## config.mk

```make
export PLATFORM = ihp-sg13g2
export DESIGN_NAME = fifo_rd_bridge
export DESIGN_NICKNAME = d
export VERILOG_FILES = /design/src/rtl/fifo_rd_bridge.sv
export SDC_FILE = /design/constraint.sdc
export NUM_CORES = 1
export LEC_CHECK = 0
export ABC_AREA = 1
export BUFFER_PORTS_ARGS = -buffer_cell sg13g2_buf_4
export CORE_AREA = 18 18 112 115
export DETAILED_ROUTE_END_ITERATION = 7
export DIE_AREA = 0 0 130 133
export HOLD_SLACK_MARGIN = 0.02
export PLACE_DENSITY_LB_ADDON = 0.12
export SYNTH_ARGS = -nofsm -noshare
export SYNTH_HDL_FRONTEND = slang
export SYNTH_SLANG_ARGS = --single-unit
```

## constraint.sdc

```tcl
create_clock -name clk -period 1.4 [get_ports clk]
set_input_delay 0.28 -clock clk [delete_from_list [all_inputs] [get_ports clk]]
set_output_delay 0.28 -clock clk [all_outputs]
set_load 0.02 [all_outputs]
```

## src/rtl/fifo_rd_bridge.sv

```systemverilog
// Read-side bridge from a registered-output FIFO to a valid/ready stream through a 2-entry skid buffer.
// Define FIFO_RD_BRIDGE_STATS_EN to add the rd_count pop counter output.
module fifo_rd_bridge #(
  parameter int FIFO_WIDTH = 16,
  parameter int BUF_DEPTH  = 2
) (
  input  logic                  clk,
  input  logic                  rst_n,
  input  logic [FIFO_WIDTH-1:0] data_out,
  input  logic                  empty,
  input  logic                  underflow,
  output logic                  rd_en,
  output logic [FIFO_WIDTH-1:0] m_data,
  output logic                  m_valid,
  input  logic                  m_ready,
`ifdef FIFO_RD_BRIDGE_STATS_EN
  output logic [15:0]           rd_count,
`endif
  output logic                  underflow_err
);

  logic [FIFO_WIDTH-1:0] skid_mem [2];
  logic [1:0]            occ;
  logic                  head_ptr;
  logic                  tail_ptr;
  logic                  vld_p1;
  logic                  pop;
  logic                  capture;
  logic                  discard;
  logic [2:0]            level;

  // p0: issue a read only if the word it returns is guaranteed a slot
  assign pop     = m_valid && m_ready;
  assign level   = {1'b0, occ} + {2'b00, vld_p1} - {2'b00, pop};
  assign rd_en   = rst_n && !empty && (level < 3'(BUF_DEPTH));

  // p1: the FIFO word requested last edge is presented now
  assign capture = vld_p1 && !underflow;
  assign discard = vld_p1 && underflow;

  always_ff @(posedge clk or negedge rst_n) begin
    if (!rst_n) begin
      vld_p1        <= 1'b0;
      occ           <= 2'd0;
      head_ptr      <= 1'b0;
      tail_ptr      <= 1'b0;
      underflow_err <= 1'b0;
    end else begin
      vld_p1        <= rd_en;
      occ           <= occ + {1'b0, capture} - {1'b0, pop};
      head_ptr      <= head_ptr ^ pop;
      tail_ptr      <= tail_ptr ^ capture;
      underflow_err <= underflow_err | discard;
    end
  end

  always_ff @(posedge clk) begin
    if (capture) begin
      skid_mem[tail_ptr] <= data_out;
    end
  end

  // p2: buffer head drives the stream; zeroed whenever nothing is held
  assign m_valid = (occ != 2'd0);
  assign m_data  = m_valid ? skid_mem[head_ptr] : '0;

`ifdef FIFO_RD_BRIDGE_STATS_EN
  always_ff @(posedge clk or negedge rst_n) begin
    if (!rst_n) begin
      rd_count <= 16'd0;
    end else if (pop) begin
      rd_count <= rd_count + 16'd1;
    end
  end
`endif

endmodule

```

==> key figures, run 1 <==
Clock network
  – Clk sinks: 38
  – Latest clock arrival within the worst-skew pair: 0.22 ns
  – H-tree levels: 3
  – # hold bufs at CTS: 0
  – Root Driver: buf_4
  – CTS tree: done
  – Post_cts resized: 0
  – Post-CTS repair timing setup buffer count: 0
  – Worst-path clk slew: around 0.04 ns
  – CTS max path bufs: 2
  – CTS Buf Count: 9

Floorplanning
  – Core area: around 8800 um^2
  – Starting Density: around 37%
  – Die Area: 17290 um^2
  – Die width: approximately 130 um
  – IO Pins: 40
  – Chip Height: approximately 130 um
  – Tapcells: 0
  – Placement Rows: 25

Layout
  – N_diodes: 0
  – Share of layout cells above drive strength 1: between 10% and 20%
  – Final design utilization: 47.75%
  – Synthesis-to-finish area growth: 28.62%
  – NumNets Final: 320

GRT
  – Global-route wire length before repair: ~9100 um
  – Vias in the first global route: roughly 1500
  – Metal2 Use GR: roughly 13%
  – GR Util Metal3: under 10%
  – GR peak layer: Metal2
  – GRT Resource Usage Total: approximately 4.9%
  – Pin count of the biggest net entering global routing: 9
  – Routing usage on Metal4: 0%
  – Initial antenna violation count: 0
  – Total congestion overflow: 0

Worst setup path
  – Critical path class: reg2out
  – Endpoint type of the worst setup path: output pin
  – Worst-path fanout max: 8
  – Required @ worst endpoint: around 1.1 ns
  – CP Launch Type: register
  – CP Data Arrival Time: roughly 1.0 ns

STA
  – Final Max Tran Viols: 0
  – Skew final: approximately 0.0052 ns
  – Post-layout min period: about 1.3 ns
  – Max-fanout violation count: 0
  – TNS Setup: 0 ns
  – Slew margin rel.: between 90 and 100%
  – Period utilization: slightly above 90%
  – Measured slew at the worst slew-check pin: around 0.22 ns
  – # setup viols final: 0
  – Final Hold Viols: 0
  – Unrepaired setup endpoints after global routing: yes
  – Fin worst setup slack: 0.09562 ns
  – Fmax: approximately 0.77 GHz

Synth
  – Area contributors post-synth: dfrbpq_1 57%, o21ai_1 13%, nand2_1 9.1%
  – Sequential-to-total area share from yosys stat: 56.69%
  – Synth warn: 1
  – Most frequent cell after synthesis: o21ai_1
  – Syn Area/Cell: 15.49 um^2
  – Yosys reg bits: 38
  – Unique masters post-synth: 20
  – Gate count of the mapped netlist: around 210
  – Netlist area before placement: approximately 3300 um^2
  – Share of Yosys cell area claimed by the top area cell type: 56.69%
  – Synth area leader: dfrbpq_1
  – Top FF cell, synth: dfrbpq_1
  – Top post-synthesis cells by count: 48 x o21ai_1, 41 x nand2_1, 38 x dfrbpq_1

Power
  – PD cells: 1014 nW/um^2
  – Peak supply drop: 8.716 mV
  – Total power: 4.282 mW
  – Leak: 305.9 nW

Routing
  – Wirelength, routed: ~5600 um
  – TritonRoute pass-1 iters: 4
  – Via Count: roughly 1400
  – DRT iter0 DRCs: 67
  – Wire per inst: 18.60 um
  – Antenna Nets Post-Route: 0
  – DRC viols: 0
  – Vias per cell: 4.766

Hold path
  – Min-delay worst type: in2reg

Placed design
  – I/O Buffers: 39
  – GPL Wtd Cong: about 0.49
  – DP Worst Slack: around 0.29 ns
  – DP Wirelength: between 4000 and 5000 um

Run status
  – Status: completed

Run
  – Max-capacitance violation count: 0
-- cell usage in the layout (no fill, tap or decap) --
| master | instances |
|---|---|
| nor3_1 | 1 |
| nor2b_2 | 1 |
| nor2_2 | 2 |
| inv_2 | 2 |
| a21oi_1 | 17 |
| tiehi | 32 |
| nand2b_1 | 1 |
| nand2_2 | 1 |
| buf_1 | 15 |
| dfrbpq_1 | 38 |
| buf_2 | 3 |
| buf_4 | 48 |
| o21ai_1 | 48 |
| nand3_1 | 1 |
| inv_1 | 39 |
| a21o_1 | 1 |
| nand2_1 | 41 |
| xnor2_1 | 5 |
| nor2_1 | 2 |
| nor4_1 | 1 |
-- routing by layer --
| layer | up-vias | wire, um | share of wire [%] |
|---|---|---|---|
| Metal5 | - | 0 | 0 |
| Metal3 | 8 | 2353 | 42 |
| Metal2 | 577 | 3170 | 57 |
| Metal4 | 0 | 38 | 0.68 |
| Metal1 | 840 | - | - |
-- layout make-up --
type | instances | area, um^2
Clock inverter | 2 | 10.89
Multi-Input combinational cell | 122 | 1070
Fill cell | 557 | 4621
Timing Repair Buffer | 57 | 702.2
Sequential cell | 38 | 1862
Inverter | 39 | 215.9
Tie cell | 32 | 232.2
Clock buffer | 9 | 130.6
-- flip-flops by register name (all words and copies together), names as in the netlist --
register	count
occ	2
underflow_err	1
head_ptr	1
tail_ptr	1
skid_mem	32
vld_p1	1
-- kinds of logic after synthesis --
family	Yosys count	synth area share [%]
AND/OR/NAND/NOR	51	11.93
buffers and inverters	51	10.61
AO/OA/AOI/OAI	66	18.34
flip-flops	38	56.69
other	1	0.2210
XOR/XNOR	5	2.210
-- path summary, 6_finish.rpt --
check	start	endpoint	slack, ns	cells past startpoint
worst max-delay path	head_ptr$_DFF_PN0_	m_data[5]	0.1	4
worst min-delay path	empty	vld_p1$_DFF_PN0_	0.21	2
worst max register to register	vld_p1$_DFF_PN0_	skid_mem[0][14]$_DFFE_PP_	0.39	5
worst min register to register	underflow_err$_DFF_PN0_	underflow_err$_DFF_PN0_	0.29	1
max in group asynchronous	rst_n	underflow_err$_DFF_PN0_	1.11	1
min in group asynchronous	rst_n	head_ptr$_DFF_PN0_	0.27	1
-- worst max-delay path, cell delays in order, from the launching register on --
cell	delay, ns
dfrbpq_1	0.28
buf_1	0.21
o21ai_1	0.10
a21oi_1	0.09
buf_4	0.12
-- where the power goes --
part           switching [mW]  internal, mW
sequential              0.170          2.12
clock                   0.240         0.240
combinational           0.822         0.694
total                    1.23          3.05
-- through the flow --
stage                     std cells  hold WS [ns]  instance area, um^2
after floorplan                 243        0.2679                 3509
after global placement          288        0.2774                 4075
after detailed placement        288        0.2788                 4075
after CTS                       299        0.1992                 4217
after global routing            299        0.1871                 4224
final                           299        0.2094                 4224
Note: power is estimated with default switching activity, not from simulation.
==> run 2, diff against run 1 <==
Settings changed: ABC_AREA 1 to not set.
==> key figures, run 2 <==
Run status
  – Status: completed

GRT
  – Total congestion overflow: 0
  – Initial antenna violation count: 0
  – GRT Resource Usage Total: between 4 and 5%
  – Vias in the first global route: between 1000 and 1500
  – Global-route wire length before repair: just under 9000 um
  – Pin count of the biggest net entering global routing: 9

Layout
  – Commonest non-fill, non-tap cell in the layout: buf_4
  – Synthesis-to-finish area growth: 28.86%
  – NumNets Final: about 260
  – Max FFs per register: 32
  – Share of layout cells above drive strength 1: 25.85%
  – Layout Cells excl Fill: approximately 240
  – Top Registers: skid_mem x32, occ x2
  – N_diodes: 0
  – Largest Register: skid_mem
  – Most frequent cells in the layout: 48 x buf_4, 38 x dfrbpq_1, 32 x tiehi
  – Final non-filler cell area: ~4100 um^2

Clock network
  – CTS Buf Count: 9
  – CTS max path bufs: 2
  – H-tree levels: 3
  – Latest clock arrival within the worst-skew pair: roughly 0.22 ns
  – CTS tree: done
  – Clk sinks: 38
  – Root Driver: buf_4
  – Worst-path clk slew: 0.04 ns
  – Post-CTS repair timing setup buffer count: 0

Synth
  – Synth warn: 1
  – Area contributors post-synth: dfrbpq_1 58%, mux2_1 15%, a21oi_1 5.1%
  – Sequential-to-total area share from yosys stat: between 50% and 60%
  – Top post-synthesis cells by count: 38 x dfrbpq_1, 27 x mux2_1, 18 x a21oi_1, 18 x nand2b_1, 17 x nand2_1
  – Top FF cell, synth: dfrbpq_1
  – Most frequent cell after synthesis: dfrbpq_1
  – Gate count of the mapped netlist: 150
  – Netlist area before placement: between 3000 and 4000 um^2
  – Unique masters post-synth: 19
  – Share of Yosys cell area claimed by the top area cell type: 57.84%
  – Syn Area/Cell: approximately 21 um^2
  – Yosys reg bits: 38
  – Synth area leader: dfrbpq_1

Routing
  – Wire per inst: 23.19 um
  – DR WL Metal4: 21 um
  – Wire length on Metal3: 2289 um
  – DRT iter0 DRCs: 33
  – DRC viols: 0
  – TritonRoute pass-1 iters: 4
  – Via Count: between 1000 and 1500
  – Wirelength, routed: 5474 um
  – Wl on Metal2: approximately 3200 um
  – Antenna Nets Post-Route: 0
  – Vias per cell: 5.102

Placed design
  – I/O Buffers: 39
  – GPL Wtd Cong: slightly below 0.5
  – Number of placed instances, taps included: approximately 230
  – DP Wirelength: around 4400 um
  – Post-Place Cell Area: 4001 um^2

Worst setup path
  – Reg2Reg Depth: 5
  – Endpoint type of the worst setup path: output pin
  – Worst reg2reg path endpoint: skid_mem[1][13]$_DFFE_PP_
  – Worst-path fanout max: 8
  – CP Launch Type: register
  – Critical path class: reg2out
  – CP Data Arrival Time: around 0.97 ns
  – Required @ worst endpoint: between 1 and 1.5 ns
  – R2r startpoint: vld_p1$_DFF_PN0_
  – R2r setup slk: approximately 0.32 ns

STA
  – Period utilization: a little under 90%
  – Final Hold Viols: 0
  – Measured slew at the worst slew-check pin: around 0.24 ns
  – Unrepaired setup endpoints after global routing: no
  – Max-fanout violation count: 0
  – # setup viols final: 0
  – Fmax: ~0.80 GHz
  – TNS Setup: 0 ns
  – Slew margin rel.: between 90% and 100%
  – Skew final: 0.004370 ns
  – Post-layout min period: roughly 1.2 ns
  – Final Max Tran Viols: 0

Power
  – PD cells: between 800 and 900 nW/um^2
  – Peak supply drop: just over 6 mV
  – Leak: about 320 nW

Hold path
  – Min-delay worst type: in2reg
  – Hold Path Sink: skid_mem[0][3]$_DFFE_PP_
  – Hold Path Depth: 2
  – Hold_sp: data_out[3]

Floorplanning
  – Die Area: about 17000 um^2
  – Starting Density: between 30% and 40%
  – Tapcells: 0
  – IO Pins: 40
  – Chip Height: 133 um
  – Core area: around 8800 um^2
  – Die width: about 130 um
  – Placement Rows: 25

Run
  – Max-capacitance violation count: 0
[run 2: cell types whose count changed in the layout (fill, tap and decap cells not counted), moves of 2 or more]
| cell | change |
|---|---|
| nand2b_1 | +17 |
| inv_2 | -2 |
| buf_1 | -6 |
| mux2_2 | +6 |
| xnor2_1 | -4 |
| a21o_1 | +2 |
| and2_1 | +2 |
| o21ai_1 | -47 |
| nand2_1 | -24 |
| inv_1 | -34 |
| xor2_1 | +2 |
| mux2_1 | +27 |
[run 2: metal layers]
layer | share of wire [%] | GRT usage (%) | vias up
Metal5 | 0 | 0 | -
Metal4 | 0.38 | 0 | 0
Metal3 | 42 | 7.322 | 6
Metal2 | 58 | 12.29 | 521
Metal1 | - | - | 677
[run 2: worst max-delay path by stage]
stage | start | endpoint | slack (ns) | cells after the start
final | head_ptr$_DFF_PN0_ | m_data[6] | 0.15 | 4
after detailed placement | underflow | skid_mem[1][13]$_DFFE_PP_ | 0.23 | 6
after floorplan | occ[1]$_DFF_PN0_ | m_data[10] | 0.40 | 3
after global placement | underflow | skid_mem[1][0]$_DFFE_PP_ | 0.26 | 6
after CTS | occ[1]$_DFF_PN0_ | m_data[8] | 0.05 | 4
after global routing | head_ptr$_DFF_PN0_ | m_data[6] | 0.03 | 4
[run 2: layout make-up]
type,instances,area (um^2)
Inverter,3,16.33
Clock buffer,9,130.6
Tie cell,32,232.2
Sequential cell,38,1862
Timing Repair Buffer,51,658.6
Multi-Input combinational cell,101,1237
Clock inverter,2,10.89
Fill cell,522,4697
[run 2: timing repair]
item | in CTS | in global routing
setup endpoints to repair | 0 | 9
hold buffers | 0 | 0
gates resized for setup | 0 | 2
[run 2: critical path: stages (launching register included)]
cell      delay (ns)
dfrbpq_1        0.26
buf_1           0.20
nand2_1         0.08
a21oi_1         0.09
buf_4           0.12
[run 2: kinds of logic after synthesis]
kind of cell              synth area share [%]
muxes                                    18.94
other                                   0.2255
xor gates and xnor gates                 1.353
and+or+nand+nor                          11.05
AOI/OAI and AO/OA                        6.990
DFF                                      57.84
buffers and inverters                    3.608
[run 2: stage by stage]
stage	util (%)	hold slack [ns]	setup slack, ns	total power, mW
2_1_floorplan	-	0.2848	0.4042	2.898
3_3_place_gp	45.23	0.2761	0.2566	3.181
3_5_place_dp	45.23	0.2782	0.2257	3.212
4_1_cts	46.83	0.2404	0.05408	3.703
5_1_grt	46.89	0.2259	0.02753	3.866
6_report	46.89	0.2534	0.1523	3.659
[run 2: power by group]
part,internal (mW),switching (mW)
registers,2.12,0.184
clock network,0.240,0.238
logic,0.533,0.340
